[src/rtl/game_frame_sequencer.sv]
// rtl/game_frame_sequencer.sv - per-frame object update sequencer and game state machine
//
// Purpose: runs the game state machine (IDLE, INIT, RUN, OVER) and, once per
// frame at the rising edge of v_sync, grants one update slot to each object
// client in index order using a one-hot req / single-cycle ack handshake.
//
// Optional feature macro: GAME_FRAME_SEQ_AUTO_RESTART_EN
//   defined   : OVER returns to INIT on the v_sync edge that completes the hold
//   undefined : OVER returns to INIT on a start_btn edge after the hold
//
// Ports:
//   clock        system/pixel clock
//   reset        asynchronous active-low reset
//   v_sync       vertical sync, active-high, synchronous to clock
//   start_btn    start/restart button, debounced, active-high
//   collision    game-over level from collision logic
//   upd_req      one-hot update request to object i
//   upd_ack      single-cycle acknowledge from object i
//   obj_init     one-cycle pulse: objects load start positions
//   game_state   0=IDLE 1=INIT 2=RUN 3=OVER
//   frame_count  frames sequenced since last INIT (wraps)
//   overrun      sticky: v_sync edge arrived mid-sequence
//   ack_timeout  sticky: a request expired without ack
module game_frame_sequencer #(
  parameter int NUM_OBJ          = 4,
  parameter int ACK_TIMEOUT      = 255,
  parameter int OVER_HOLD_FRAMES = 120
) (
  input  logic               clock,
  input  logic               reset,
  input  logic               v_sync,
  input  logic               start_btn,
  input  logic               collision,
  output logic [NUM_OBJ-1:0] upd_req,
  input  logic [NUM_OBJ-1:0] upd_ack,
  output logic               obj_init,
  output logic [1:0]         game_state,
  output logic [15:0]        frame_count,
  output logic               overrun,
  output logic               ack_timeout
);

  localparam int IW = (NUM_OBJ > 1) ? $clog2(NUM_OBJ) : 1;
  localparam int TW = $clog2(ACK_TIMEOUT + 1);
  localparam int HW = $clog2(OVER_HOLD_FRAMES + 1);
  localparam logic [IW-1:0] LAST_IDX = IW'(NUM_OBJ - 1);
  localparam logic [TW-1:0] TMO_LAST = TW'(ACK_TIMEOUT - 1);
`ifdef GAME_FRAME_SEQ_AUTO_RESTART_EN
  localparam logic [HW-1:0] HOLD_LAST = HW'(OVER_HOLD_FRAMES - 1);
`else
  localparam logic [HW-1:0] HOLD_DONE = HW'(OVER_HOLD_FRAMES);
`endif

  typedef enum logic [1:0] {
    ST_IDLE = 2'd0,
    ST_INIT = 2'd1,
    ST_RUN  = 2'd2,
    ST_OVER = 2'd3
  } state_t;

  state_t          state;
  logic            v_sync_q;
  logic            start_q;
  logic            busy;       // sequence sub-FSM: 0 = WAIT, 1 = servicing idx
  logic [IW-1:0]   idx;
  logic [TW-1:0]   tcnt;
  logic [HW-1:0]   hold_cnt;
  logic            coll_pend;

  logic            vs_rise;
  logic            st_rise;
  logic            ack_hit;
  logic            tmo;
  logic [IW-1:0]   idx_nxt;

  assign vs_rise    = v_sync & ~v_sync_q;
  assign st_rise    = start_btn & ~start_q;
  // upd_req is one-hot on idx, so masking ignores acks from idle clients.
  assign ack_hit    = |(upd_ack & upd_req);
  assign tmo        = (tcnt == TMO_LAST);
  assign idx_nxt    = idx + 1'b1;
  assign game_state = state;

  always_ff @(posedge clock or negedge reset) begin
    if (!reset) begin
      state       <= ST_IDLE;
      v_sync_q    <= 1'b0;
      start_q     <= 1'b0;
      busy        <= 1'b0;
      idx         <= '0;
      tcnt        <= '0;
      hold_cnt    <= '0;
      coll_pend   <= 1'b0;
      upd_req     <= '0;
      obj_init    <= 1'b0;
      frame_count <= 16'd0;
      overrun     <= 1'b0;
      ack_timeout <= 1'b0;
    end else begin
      v_sync_q <= v_sync;
      start_q  <= start_btn;
      obj_init <= 1'b0;
      case (state)
        ST_IDLE: begin
          if (st_rise) begin
            state    <= ST_INIT;
            obj_init <= 1'b1;
          end
        end
        ST_INIT: begin
          state       <= ST_RUN;
          frame_count <= 16'd0;
          coll_pend   <= 1'b0;
          overrun     <= 1'b0;
          ack_timeout <= 1'b0;
          busy        <= 1'b0;
          idx         <= '0;
          tcnt        <= '0;
          upd_req     <= '0;
        end
        ST_RUN: begin
          if (!busy) begin
            // Collision beats a coincident v_sync edge: no new frame starts.
            if (collision || coll_pend) begin
              state     <= ST_OVER;
              hold_cnt  <= '0;
              coll_pend <= 1'b0;
            end else if (vs_rise) begin
              busy    <= 1'b1;
              idx     <= '0;
              tcnt    <= '0;
              upd_req <= NUM_OBJ'(1);
            end
          end else begin
            if (collision) coll_pend <= 1'b1;
            // Edge arriving mid-sequence is flagged and dropped.
            if (vs_rise) overrun <= 1'b1;
            if (ack_hit || tmo) begin
              if (!ack_hit) ack_timeout <= 1'b1;
              tcnt <= '0;
              if (idx == LAST_IDX) begin
                busy        <= 1'b0;
                upd_req     <= '0;
                frame_count <= frame_count + 16'd1;
                if (collision || coll_pend) begin
                  state     <= ST_OVER;
                  hold_cnt  <= '0;
                  coll_pend <= 1'b0;
                end
              end else begin
                idx     <= idx_nxt;
                upd_req <= NUM_OBJ'(1) << idx_nxt;
              end
            end else begin
              tcnt <= tcnt + 1'b1;
            end
          end
        end
        ST_OVER: begin
          upd_req <= '0;
          busy    <= 1'b0;
`ifdef GAME_FRAME_SEQ_AUTO_RESTART_EN
          if (vs_rise) begin
            if (hold_cnt == HOLD_LAST) begin
              state    <= ST_INIT;
              obj_init <= 1'b1;
            end else begin
              hold_cnt <= hold_cnt + 1'b1;
            end
          end
`else
          if (hold_cnt == HOLD_DONE) begin
            if (st_rise) begin
              state    <= ST_INIT;
              obj_init <= 1'b1;
            end
          end else if (vs_rise) begin
            hold_cnt <= hold_cnt + 1'b1;
          end
`endif
        end
        default: state <= ST_IDLE;
      endcase
    end
  end

endmodule

[config.mk]
export PLATFORM = asap7
export DESIGN_NAME = game_frame_sequencer
export DESIGN_NICKNAME = d
export VERILOG_FILES = /design/src/rtl/game_frame_sequencer.sv
export SDC_FILE = /design/constraint.sdc
export NUM_CORES = 1
export LEC_CHECK = 0
export BUFFER_PORTS_ARGS = -buffer_cell BUFx4_ASAP7_75t_R
export CAP_MARGIN = 0
export CORE_MARGIN = 1.5
export CORE_UTILIZATION = 41
export CORNER = TC
export DETAILED_ROUTE_END_ITERATION = 16
export PLACE_DENSITY_LB_ADDON = 0.15
export SLEW_MARGIN = 10
export SYNTH_ARGS = -nofsm -noshare
export SYNTH_HDL_FRONTEND = slang
export SYNTH_SLANG_ARGS = --single-unit
[constraint.sdc]
# times in ps, capacitances in fF
create_clock -name clock -period 285 [get_ports clock]
set_input_delay 42.75 -clock clock [delete_from_list [all_inputs] [get_ports clock]]
set_output_delay 42.75 -clock clock [all_outputs]
set_load 1 [all_outputs]
==> impl_metrics.sql, run 1 <==
INSERT INTO impl_metrics (metric_group, metric, value, unit) VALUES
('outcome', 'run_status', 'complete, but fails checks', ''),
('outcome', 'violations', 'negative setup slack', ''),
('sta', 'timing.final.hold_violations', '0', ''),
('worst_hold_path', 'hold_class', 'in2async', ''),
('critical_path', 'critical_path_arrival', '348', 'ps'),
('synth', 'synth.lib_cells_used.distinct', '34', ''),
('drt', 'route.detailed.drc', '0', ''),
('sta', 'timing.slew.headroom', '53.1', '%'),
('synth', 'synth.ff_latch_count', '46', ''),
('sta', 'timing.fmax', '3.27', 'GHz'),
('power', 'power_frac_comb', '50.7', '%'),
('critical_path', 'crit_path_start_kind', 'register', ''),
('die', 'core_area', '97.6', 'sq um'),
('drt', 'vias_per_cell', '6.74', ''),
('synth', 'ys_top_cells_by_area', 'DFFASRHQNx1_ASAP7_75t_R, OR3x1_ASAP7_75t_R, OAI21x1_ASAP7_75t_R', ''),
('global_route', 'globalRouteOverflowTotal', '0', ''),
('global_route', 'first_global_vias', '3123', ''),
('final_layout', 'layout-area-overhead-vs-synth', '33.1', '%'),
('drt', 'wl', '942', 'um'),
('cts', 'ctsHtreeMaxLevel', '2', ''),
('global_route', 'grt_pass1_wl', '1520', 'um'),
('power', 'p_leak', '51.2', 'nW'),
('drt', 'route.vias.total', '3460', ''),
('cts', 'clock-root-buffer', 'BUFx2_ASAP7_75t_R', ''),
('power', 'clkPwrFrac', '14.5', '%'),
('synth', 'synth_area', '41.7', 'sq um'),
('drt', 'avgRoutedWirePerCell', '1.84', 'um'),
('power', 'seqPwrFrac', '34.8', '%'),
('power', 'cell_internal_pwr', '459', 'uW'),
('synth', 'sequential_element_share_of_the_synthesized_area', '41.8', '%'),
('die', 'initial_core_util', '42.7', '%'),
('drt', 'drt_first_pass_iters', '3', ''),
('sta', 'fin_ws', '-20.9', 'ps'),
('synth', 'synthesis.instances', '303', ''),
('critical_path', 'cp_max_fanout', '6', ''),
('final_layout', 'design.final.nets', '449', ''),
('die', 'die_width', '13.1', 'um'),
('die', 'io_pins', '34', ''),
('cts', 'cts_made_buffers', '5', ''),
('critical_path', 'critPathKind', 'reg2reg', ''),
('synth', 'synth-async-reset-ratio', '100', '%'),
('drt', 'detailed_router_s_first_iteration_violation_count', '67', ''),
('synth', 'synth-main-ff-cell', 'DFFASRHQNx1_ASAP7_75t_R', ''),
('synth', 'syn-mean-instance-area', '0.138', 'sq um'),
('synth', 'synth_area_leader_cell', 'DFFASRHQNx1_ASAP7_75t_R', ''),
('sta', 'timing.final.max_slew_violations', '0', ''),
('job', 'cap_viol_max_count', '0', ''),
('power', 'power.ir.vdd_worst', '4140', 'uV'),
('cts', 'clkSinkCount', '46', ''),
('drt', 'final_antenna_net_count', '0', ''),
('die', 'die_height', '13.1', 'um'),
('global_route', 'grt_start_max_net_pins', '47', ''),
('placement', 'routabilityCongestion', '0.539', ''),
('cts', 'clk_latency', '56', 'ps'),
('sta', 'timing.final.crit_share', '107', '%'),
('placement', 'detailed_place_hpwl', '691', 'um'),
('sta', 'tightest_pin_transition', '150', 'ps'),
('synth', 'synth_top_area_share', '41.8', '%'),
('die', 'fp-row-count', '36', ''),
('final_layout', 'insertedDiodeCount', '0', ''),
('synth', 'post-synth-top-count-cell', 'DFFASRHQNx1_ASAP7_75t_R', ''),
('synth', 'synthesis.yosys.warnings', '1', ''),
('cts', 'cts_tree', 'done', ''),
('global_route', 'groute.usage.overall', '6.89', '%'),
('critical_path', 'timing.critical_path.to_type', 'register', ''),
('cts', 'clkSlewWorstSetupHoldPaths', '45', 'ps'),
('synth', 'synthTopCellsByCount', 'DFFASRHQNx1_ASAP7_75t_R, INVx1_ASAP7_75t_R, OR3x1_ASAP7_75t_R', ''),
('final_layout', 'layout-drive-gt1-share', '36.7', '%'),
('critical_path', 'data_required_critical_path', '327', 'ps'),
('critical_path', 'worst-r2r-setup-slack', '-21', 'ps'),
('cts', 'clock_tree.buffer_depth', '2', ''),
('sta', 'timing.setup.tns', '-287', 'ps'),
('sta', 'setup-violations-final', '34', ''),
('die', 'die_area', '171', 'sq um'),
('sta', 'grt_setup_unrepaired', 'true', ''),
('power', 'power.net_switching', '288', 'uW'),
('sta', 'fin_worst_skew', '6.84', 'ps'),
('power', 'power.density_cell_area', '13400', 'mW/mm^2'),
('sta', 'finalCriticalPeriod', '306', 'ps'),
('power', 'sw_frac_of_total', '38.5', '%'),
('final_layout', 'num-fill-cells', '543', ''),
('placement', 'place_worst_setup_slack', '-18.0', 'ps'),
('placement', 'placement.io_buffers', '33', '');
-- power by group through the flow --
stage | logic [mW] | clock network [mW] | registers (mW)
floorplan | 0.229 | 0 | 0.270
global placement | 0.369 | 0 | 0.266
detailed placement | 0.371 | 0 | 0.266
CTS | 0.378 | 0.111 | 0.260
global route | 0.398 | 0.117 | 0.264
finish | 0.378 | 0.109 | 0.260
-- registers in the layout (all words and copies together) (netlist names), 2 cells and up --
| register | flops |
|---|---|
| tcnt | 8 |
| frame_count | 16 |
| game_state | 2 |
| upd_req | 4 |
| idx | 2 |
| hold_cnt | 7 |
-- logic make-up after synthesis --
| group | count (synthesis) | synth area share, % |
|---|---|---|
| DFF | 46 | 41.8 |
| AOI/OAI and AO/OA | 89 | 25.0 |
| other | 1 | 0.105 |
| buffers and inverters | 58 | 7.69 |
| and+or+nand+nor | 109 | 25.4 |
-- routing by layer --
layer | GRT usage (%) | up-vias | wire length (um)
M4 | 1.58 | 23 | 79
M1 | - | 1321 | -
M5 | 1.55 | 0 | 17
M6 | 0 | 0 | 0
M7 | 0 | - | 0
M2 | 17.9 | 1955 | 406
M3 | 12.7 | 161 | 438
-- cell usage in the layout (no fill, tap or decap), types with 2 or more instances in the layout --
master / count
BUFx6f_ASAP7_75t_R: 11
AND3x1_ASAP7_75t_R: 10
AOI22x1_ASAP7_75t_R: 7
OR3x1_ASAP7_75t_R: 25
OR2x2_ASAP7_75t_R: 8
AOI21x1_ASAP7_75t_R: 7
OAI21x1_ASAP7_75t_R: 17
AO21x1_ASAP7_75t_R: 21
DFFASRHQNx1_ASAP7_75t_R: 46
AND5x1_ASAP7_75t_R: 3
OA21x2_ASAP7_75t_R: 9
BUFx4_ASAP7_75t_R: 33
NAND2x1_ASAP7_75t_R: 12
AND2x2_ASAP7_75t_R: 10
OA33x2_ASAP7_75t_R: 3
OR4x1_ASAP7_75t_R: 13
AO31x2_ASAP7_75t_R: 3
BUFx3_ASAP7_75t_R: 54
AO22x1_ASAP7_75t_R: 2
INVx1_ASAP7_75t_R: 40
NOR2x1_ASAP7_75t_R: 8
OA211x2_ASAP7_75t_R: 12
BUFx2_ASAP7_75t_R: 9
TIEHIx1_ASAP7_75t_R: 46
NOR3x1_ASAP7_75t_R: 6
OR5x1_ASAP7_75t_R: 7
AO32x1_ASAP7_75t_R: 4
-- final timing paths --
path,from,end,cells past startpoint
max in group asynchronous,reset,upd_req[2],2
min reg2reg,upd_req[0],upd_req[0],1
max,tcnt[2],frame_count[2],5
max reg2reg,tcnt[2],frame_count[2],5
min in group clock,start_btn,start_q,2
min,reset,frame_count[7],2
-- what timing repair did --
| item | CTS | global route |
|---|---|---|
| pin swaps | 13 | 11 |
| gates cloned | 1 | 0 |
| hold endpoints to repair | 2 | 2 |
| setup endpoints to repair | 27 | 37 |
| hold buffers | 2 | 1 |
| resized for setup | 6 | 4 |
| setup buffers | 6 | 4 |
-- critical path, cell delays in order (launching register included) --
cell                     delay, ps
DFFASRHQNx1_ASAP7_75t_R         68
OR4x1_ASAP7_75t_R               47
OR5x2_ASAP7_75t_R               65
NAND3x1_ASAP7_75t_R             34
AND5x1_ASAP7_75t_R              47
OA211x2_ASAP7_75t_R             28
-- per-stage QoR --
| stage | hold slack [ps] | cell area (sq um) | power (mW) | instances | util (%) |
|---|---|---|---|---|---|
| 6_report | 4.95 | 55.5 | 0.747 | 513 | 56.9 |
| 5_1_grt | 2.22 | 55.5 | 0.780 | 513 | 56.9 |
| 4_1_cts | 1.40 | 55.0 | 0.748 | 508 | 56.3 |
| 3_5_place_dp | 57.8 | 52.9 | 0.637 | 491 | 54.2 |
| 3_3_place_gp | 57.4 | 52.9 | 0.635 | 491 | 54.2 |
| 2_1_floorplan | 21.6 | 43.8 | 0.499 | 348 | - |
-- layout make-up --
class / instances / area [sq um] / area share [%]
Inverter: 41 / 1.81 / 3.26
Clock buffer: 8 / 0.816 / 1.47
Timing Repair Buffer: 101 / 9.91 / 17.9
Multi-Input combinational cell: 199 / 21.4 / 38.6
Tap cell: 72 / 2.10 / 3.78
Tie cell: 46 / 2.01 / 3.62
Sequential cell: 46 / 17.4 / 31.4
(Power assumes the default switching activity.)
==> run 2, diff against run 1 <==
Settings changed: CORE_ASPECT_RATIO set to 0.6, MAX_ROUTING_LAYER set to M5.
==> run 2 against run 1 <==
Net effect:
- the flow still finishes with violations (negative setup slack)
- global-route usage up 2.3 points
- count of clock-buffer cells in the layout unchanged
- via count up 2.1%
- worst hold slack worse by 4.3 ps
- non-clock buffer count down 3
- register-to-register slack better by 4 ps
- core utilization down 1.2 points
- final cell count down 3.7%
- clock power up 15%
- first-iteration DRC count up 57%
- clock skew down 2.7 ps
==> impl_metrics.sql, run 2 (synthesis results as in run 1) <==
INSERT INTO impl_metrics (metric_group, metric, value, unit) VALUES
('outcome', 'run_status', 'complete, but fails checks', ''),
('outcome', 'violations', 'negative setup slack', ''),
('sta', 'fin_ws', '-16.7', 'ps'),
('final_layout', 'max_flop_register', 'frame_count', ''),
('critical_path', 'crit_path_start_kind', 'register', ''),
('final_layout', 'layout_top_registers', 'frame_count: 16 flops, tcnt: 8 flops, hold_cnt: 7 flops', ''),
('die', 'fp-row-count', '28', ''),
('final_layout', 'largest_register_ff_count', '16', ''),
('critical_path', 'cp_max_stage_cell', 'DFFASRHQNx1_ASAP7_75t_R', ''),
('die', 'initial_core_util', '42.6', '%'),
('sta', 'holdWs', '0.604', 'ps'),
('placement', 'routabilityCongestion', '0.605', ''),
('drt', 'final_antenna_net_count', '0', ''),
('final_layout', 'layout-drive-gt1-share', '36.1', '%'),
('sta', 'grt_setup_unrepaired', 'true', ''),
('sta', 'timing.fmax', '3.32', 'GHz'),
('placement', 'placement.io_buffers', '33', ''),
('cts', 'cts_tree', 'done', ''),
('critical_path', 'critPathKind', 'reg2reg', ''),
('global_route', 'first_global_vias', '3004', ''),
('sta', 'finalCriticalPeriod', '302', 'ps'),
('die', 'core_area', '98.0', 'sq um'),
('die', 'die_height', '10.8', 'um'),
('final_layout', 'layout.cells.most_common_list', 'BUFx3_ASAP7_75t_R, DFFASRHQNx1_ASAP7_75t_R, TIEHIx1_ASAP7_75t_R', ''),
('die', 'io_pins', '34', ''),
('die', 'die_area', '173', 'sq um'),
('cts', 'clk_latency', '59', 'ps'),
('critical_path', 'critical_path_arrival', '355', 'ps'),
('final_layout', 'mostFrequentLayoutCell', 'BUFx3_ASAP7_75t_R', ''),
('final_layout', 'fin_util', '55.7', '%'),
('critical_path', 'cpPeakStageDelay', '66', 'ps'),
('drt', 'route.vias.total', '3531', ''),
('placement', 'detailed_place_hpwl', '759', 'um'),
('job', 'cap_viol_max_count', '0', ''),
('drt', 'vias_per_cell', '7.15', ''),
('cts', 'clock_tree.buffer_depth', '2', ''),
('global_route', 'grt_start_max_net_pins', '47', ''),
('final_layout', 'regArea', '17.4', 'sq um'),
('sta', 'setup-violations-final', '23', ''),
('drt', 'wl', '1020', 'um'),
('final_layout', 'layout-area-overhead-vs-synth', '30.8', '%'),
('drt', 'detailed_router_s_first_iteration_violation_count', '105', ''),
('final_layout', 'insertedDiodeCount', '0', ''),
('power', 'power.ir.vdd_worst', '3490', 'uV'),
('drt', 'avgRoutedWirePerCell', '2.05', 'um'),
('sta', 'timing.final.crit_share', '106', '%'),
('cts', 'cts_made_buffers', '5', ''),
('die', 'die_width', '16.0', 'um'),
('power', 'power.density_cell_area', '14100', 'mW/mm^2'),
('worst_hold_path', 'hold_class', 'in2async', ''),
('final_layout', 'multiInputGateArea', '21.4', 'sq um'),
('critical_path', 'data_required_critical_path', '338', 'ps'),
('sta', 'timing.final.hold_violations', '0', ''),
('sta', 'timing.slew.headroom', '63.0', '%'),
('drt', 'route.detailed.drc', '0', ''),
('power', 'p_leak', '49.7', 'nW'),
('sta', 'tightest_pin_transition', '119', 'ps'),
('global_route', 'grt_pass1_wl', '1550', 'um'),
('final_layout', 'num-fill-cells', '534', ''),
('critical_path', 'cp_max_fanout', '8', ''),
('cts', 'clock-root-buffer', 'BUFx4_ASAP7_75t_R', ''),
('critical_path', 'cp_cell_sequence', 'OR4x1 -> OR5x2 -> BUFx3 -> AO31x2 -> OR3x1 -> AO32x1', ''),
('final_layout', 'design.final.nets', '446', ''),
('global_route', 'globalRouteOverflowTotal', '0', ''),
('sta', 'timing.final.max_slew_violations', '0', ''),
('critical_path', 'timing.critical_path.to_type', 'register', ''),
('cts', 'ctsHtreeMaxLevel', '2', ''),
('drt', 'drt_first_pass_iters', '4', ''),
('cts', 'clkSinkCount', '46', ''),
('cts', 'clkSlewWorstSetupHoldPaths', '28', 'ps'),
('global_route', 'groute.usage.overall', '9.20', '%'),
('sta', 'fin_worst_skew', '4.19', 'ps');
## run 2: worst max-delay path, delay by kind of cell (launching register included)
kind            cells  cell delay, ps
buf+inv             1              27
compound gates      2              61
simple gates        3             140
flops               1              66
## run 2: stage by stage
stage | setup TNS [ps] | instances | cell area, sq um | worst slack [ps] | power (mW)
2_1_floorplan | -116 | 348 | 43.8 | -22.8 | 0.499
3_3_place_gp | -147 | 472 | 52.1 | -20.4 | 0.635
3_5_place_dp | -201 | 472 | 52.1 | -24.3 | 0.639
4_1_cts | -193 | 489 | 53.9 | -21.5 | 0.764
5_1_grt | -386 | 494 | 54.6 | -23.8 | 0.801
6_report | -196 | 494 | 54.6 | -16.7 | 0.771
## run 2: per-layer routing
| metal | GRT usage, % | up-vias | wire (um) |
|---|---|---|---|
| M7 | - | - | 0 |
| M6 | - | 0 | 0 |
| M5 | 1.63 | 0 | 21 |
| M4 | 2.16 | 20 | 127 |
| M3 | 11.4 | 283 | 398 |
| M2 | 19.4 | 1913 | 469 |
| M1 | - | 1315 | - |
## run 2: layout make-up
type | count | share of cell area, %
well taps | 56 | 2.99
multi-input cells | 199 | 39.2
flip-flops and latches | 46 | 32.0
repair buffers | 98 | 17.1
clock buffers | 8 | 1.76
inverters | 41 | 3.31
tie cells | 46 | 3.69
## run 2: path summary, 6_finish.rpt
path,startpoint,end,slack (ps),depth (start not counted)
min,reset,frame_count[1],0.6,1
max in group asynchronous,reset,upd_req[1],251,1
max reg2reg,tcnt[5],frame_count[1],-17,6
min in group clock,start_btn,start_q,8,2
min reg2reg,start_q,obj_init,66,1
max,tcnt[5],frame_count[1],-17,6
## run 2: timing repair
item                       in CTS  in global routing
hold endpoints to repair        2                  0
setup buffers                   7                  4
hold buffers                    2                  0
resized for setup               2                  3
cloned                          0                  1
setup endpoints to repair      20                 35
pin swaps                       6                 19
## run 2: where the power goes
part           switching, mW  internal (mW)  total [mW]
Sequential            0.0400          0.218       0.258
Clock                 0.0634         0.0617       0.125
Combinational          0.192          0.196       0.388
==> run 3, diff against run 2 <==
Settings changed: CORE_MARGIN 1.5 to 1, CTS_BUF_LIST set to BUFx2_ASAP7_75t_R BUFx4_ASAP7_75t_R BUFx8_ASAP7_75t_R.
==> run 3 against run 2 <==
Net effect:
- the flow still finishes with violations (negative setup slack)
- non-clock buffer count increased by 2
- register-to-register slack improved by 11 ps
- sequential cell count unchanged
- maximum frequency increased by 3.8%
- clock power decreased by 23%
- first-iteration DRC count decreased by 31%
- worst hold slack got worse by 0.051 ps
- largest power group unchanged
- highest routed layer unchanged
==> impl_metrics.sql, run 3 (synthesis results as in run 1) <==
INSERT INTO impl_metrics (metric_group, metric, value, unit) VALUES
('outcome', 'run_status', 'complete, but fails checks', ''),
('outcome', 'violations', 'negative setup slack', ''),
('die', 'die_height', '9.81', 'um'),
('critical_path', 'cp_max_stage_cell', 'DFFASRHQNx1_ASAP7_75t_R', ''),
('critical_path', 'cp.buffers_inverters', '2', ''),
('global_route', 'globalRoutem3Util', '12.9', '%'),
('critical_path', 'cp_top_family', 'simple AND/OR/NAND/NOR gates', ''),
('critical_path', 'cp_cell_sequence', 'OR4x1 -> OR5x1 -> BUFx3 -> AO31x2 -> BUFx3 -> NOR3x1 -> AO22x1', ''),
('critical_path', 'r2r.worst_path.cells', '7', ''),
('final_layout', 'layout-area-overhead-vs-synth', '30.6', '%'),
('final_layout', 'multiInputGateArea', '21.5', 'sq um'),
('sta', 'timing.final.crit_share', '102', '%'),
('die', 'fp-row-count', '28', ''),
('global_route', 'grt_pass1_wl', '1540', 'um'),
('die', 'die_width', '15.0', 'um'),
('power', 'total_power', '743', 'uW'),
('cts', 'clock-root-buffer', 'BUFx4_ASAP7_75t_R', ''),
('sta', 'timing.slew.headroom', '64.7', '%'),
('die', 'initial_core_util', '42.6', '%'),
('critical_path', 'worst_path_most_repeated_cell', 'BUFx3_ASAP7_75t_R', ''),
('power', 'p_leak', '49.6', 'nW'),
('placement', 'placement.io_buffers', '33', ''),
('final_layout', 'largest_register_ff_count', '16', ''),
('drt', 'drt_first_pass_iters', '4', ''),
('sta', 'fin_worst_skew', '3.60', 'ps'),
('global_route', 'grt_start_max_net_pins', '47', ''),
('critical_path', 'cpPeakStageDelay', '64', 'ps'),
('final_layout', 'insertedDiodeCount', '0', ''),
('global_route', 'first_global_vias', '3120', ''),
('cts', 'clock_tree.buffer_depth', '2', ''),
('die', 'io_pins', '34', ''),
('cts', 'clk_latency', '58', 'ps'),
('sta', 'tightest_pin_transition', '113', 'ps'),
('worst_hold_path', 'hold_class', 'in2async', ''),
('final_layout', 'mostFrequentLayoutCell', 'BUFx3_ASAP7_75t_R', ''),
('sta', 'fin_ws', '-5.70', 'ps'),
('drt', 'wl', '996', 'um'),
('power', 'power.ir.vdd_worst', '3810', 'uV'),
('sta', 'timing.fmax', '3.44', 'GHz'),
('final_layout', 'max_flop_register', 'frame_count', ''),
('sta', 'timing.final.hold_violations', '0', ''),
('die', 'core_area', '98.0', 'sq um'),
('placement', 'routabilityCongestion', '0.621', ''),
('critical_path', 'regToRegStartpoint', 'tcnt[4]', ''),
('global_route', 'globalRouteOverflowTotal', '0', ''),
('cts', 'ctsHtreeMaxLevel', '2', ''),
('placement', 'detailed_place_hpwl', '749', 'um'),
('final_layout', 'final_cells', '495', ''),
('cts', 'clkSinkCount', '46', ''),
('final_layout', 'num-fill-cells', '541', ''),
('drt', 'vias_per_cell', '7.18', ''),
('critical_path', 'crit-reg2reg-capture', 'frame_count[3]', ''),
('cts', 'cts_tree', 'done', ''),
('final_layout', 'design.final.nets', '448', ''),
('final_layout', 'layout-drive-gt1-share', '36.7', '%'),
('placement', 'place_worst_setup_slack', '-13.3', 'ps'),
('final_layout', 'regArea', '17.4', 'sq um'),
('job', 'cap_viol_max_count', '0', ''),
('power', 'power.density_cell_area', '13600', 'mW/mm^2'),
('critical_path', 'cp_max_fanout', '9', ''),
('drt', 'detailed_router_s_first_iteration_violation_count', '72', ''),
('final_layout', 'layout.cells.most_common_list', 'BUFx3_ASAP7_75t_R, DFFASRHQNx1_ASAP7_75t_R, TIEHIx1_ASAP7_75t_R', ''),
('sta', 'grt_setup_unrepaired', 'true', ''),
('critical_path', 'data_required_critical_path', '326', 'ps'),
('drt', 'final_antenna_net_count', '0', ''),
('global_route', 'groute.layer.m4.usage', '2.17', '%'),
('critical_path', 'critPathKind', 'reg2reg', ''),
('final_layout', 'layout_top_registers', 'frame_count: 16 flops, tcnt: 8 flops, hold_cnt: 7 flops', ''),
('drt', 'avgRoutedWirePerCell', '2.01', 'um'),
('drt', 'route.vias.total', '3552', ''),
('placement', 'dp_cell_count', '472', ''),
('critical_path', 'crit_path_start_kind', 'register', ''),
('global_route', 'globalRoute.busiestLayer', 'M2', ''),
('global_route', 'm2_usage', '23.4', '%'),
('critical_path', 'worst-r2r-setup-slack', '-6', 'ps'),
('critical_path', 'critical_path_arrival', '332', 'ps'),
('drt', 'route.detailed.drc', '0', ''),
('sta', 'timing.final.max_slew_violations', '0', ''),
('sta', 'setup-violations-final', '6', ''),
('die', 'die_area', '147', 'sq um'),
('critical_path', 'timing.critical_path.to_type', 'register', ''),
('sta', 'finalCriticalPeriod', '291', 'ps'),
('cts', 'clkSlewWorstSetupHoldPaths', '26', 'ps'),
('global_route', 'groute.usage.overall', '10.6', '%'),
('cts', 'cts_made_buffers', '5', '');
[run 3: timing repair]
item                                    CTS  global route
gates resized for setup                   1             3
hold buffers                              2             0
setup buffers                             6             7
endpoints found under the hold margin     2             0
pin swaps                                 9             7
gates cloned                              0             1
endpoints found under the setup margin   24            29
[run 3: cell type report]
class	count	share of cell area (%)
well taps	56	3.00
clock buffers	5	0.936
flip-flops and latches	46	32.0
clock inverters	2	0.214
tie cells	46	3.69
repair buffers	100	17.4
multi-input cells	199	39.4
inverters	41	3.32
[run 3: how the worst max path moves through the flow]
stage / depth (start not counted) / endpoint / start / slack [ps]
after floorplan: 7 / frame_count[12] / tcnt[2] / -23
after global routing: 6 / hold_cnt[5] / tcnt[2] / -14
after CTS: 6 / hold_cnt[5] / tcnt[2] / -12
after global placement: 6 / frame_count[4] / tcnt[2] / -9
after detailed placement: 6 / frame_count[4] / tcnt[4] / -13
final: 7 / frame_count[3] / tcnt[4] / -6
[run 3: metrics by stage]
step                      TNS [ps]  util (%)  hold WS [ps]  instance area (sq um)
after CTS                    -54.9      54.6          3.31                   53.5
after global placement       -35.5      53.2          57.5                   52.1
final                        -16.2      55.6         0.554                   54.5
after floorplan               -116         -          21.6                   43.8
after global routing          -138      55.6          2.75                   54.5
after detailed placement     -93.4      53.2          57.9                   52.1
[run 3: where the power goes]
part | internal (mW) | total [mW] | switching (mW)
clock | 0.0339 | 0.0957 | 0.0618
sequential | 0.218 | 0.261 | 0.0422
combinational | 0.194 | 0.387 | 0.193
total | 0.446 | 0.743 | 0.297
[run 3: metal layers]
| layer | share of wire (%) | wire (um) |
|---|---|---|
| M2 | 48 | 483 |
| M3 | 40 | 397 |
| M4 | 9.9 | 99 |
| M5 | 1.5 | 15 |
| M6 | 0 | 0 |
| M7 | 0 | 0 |
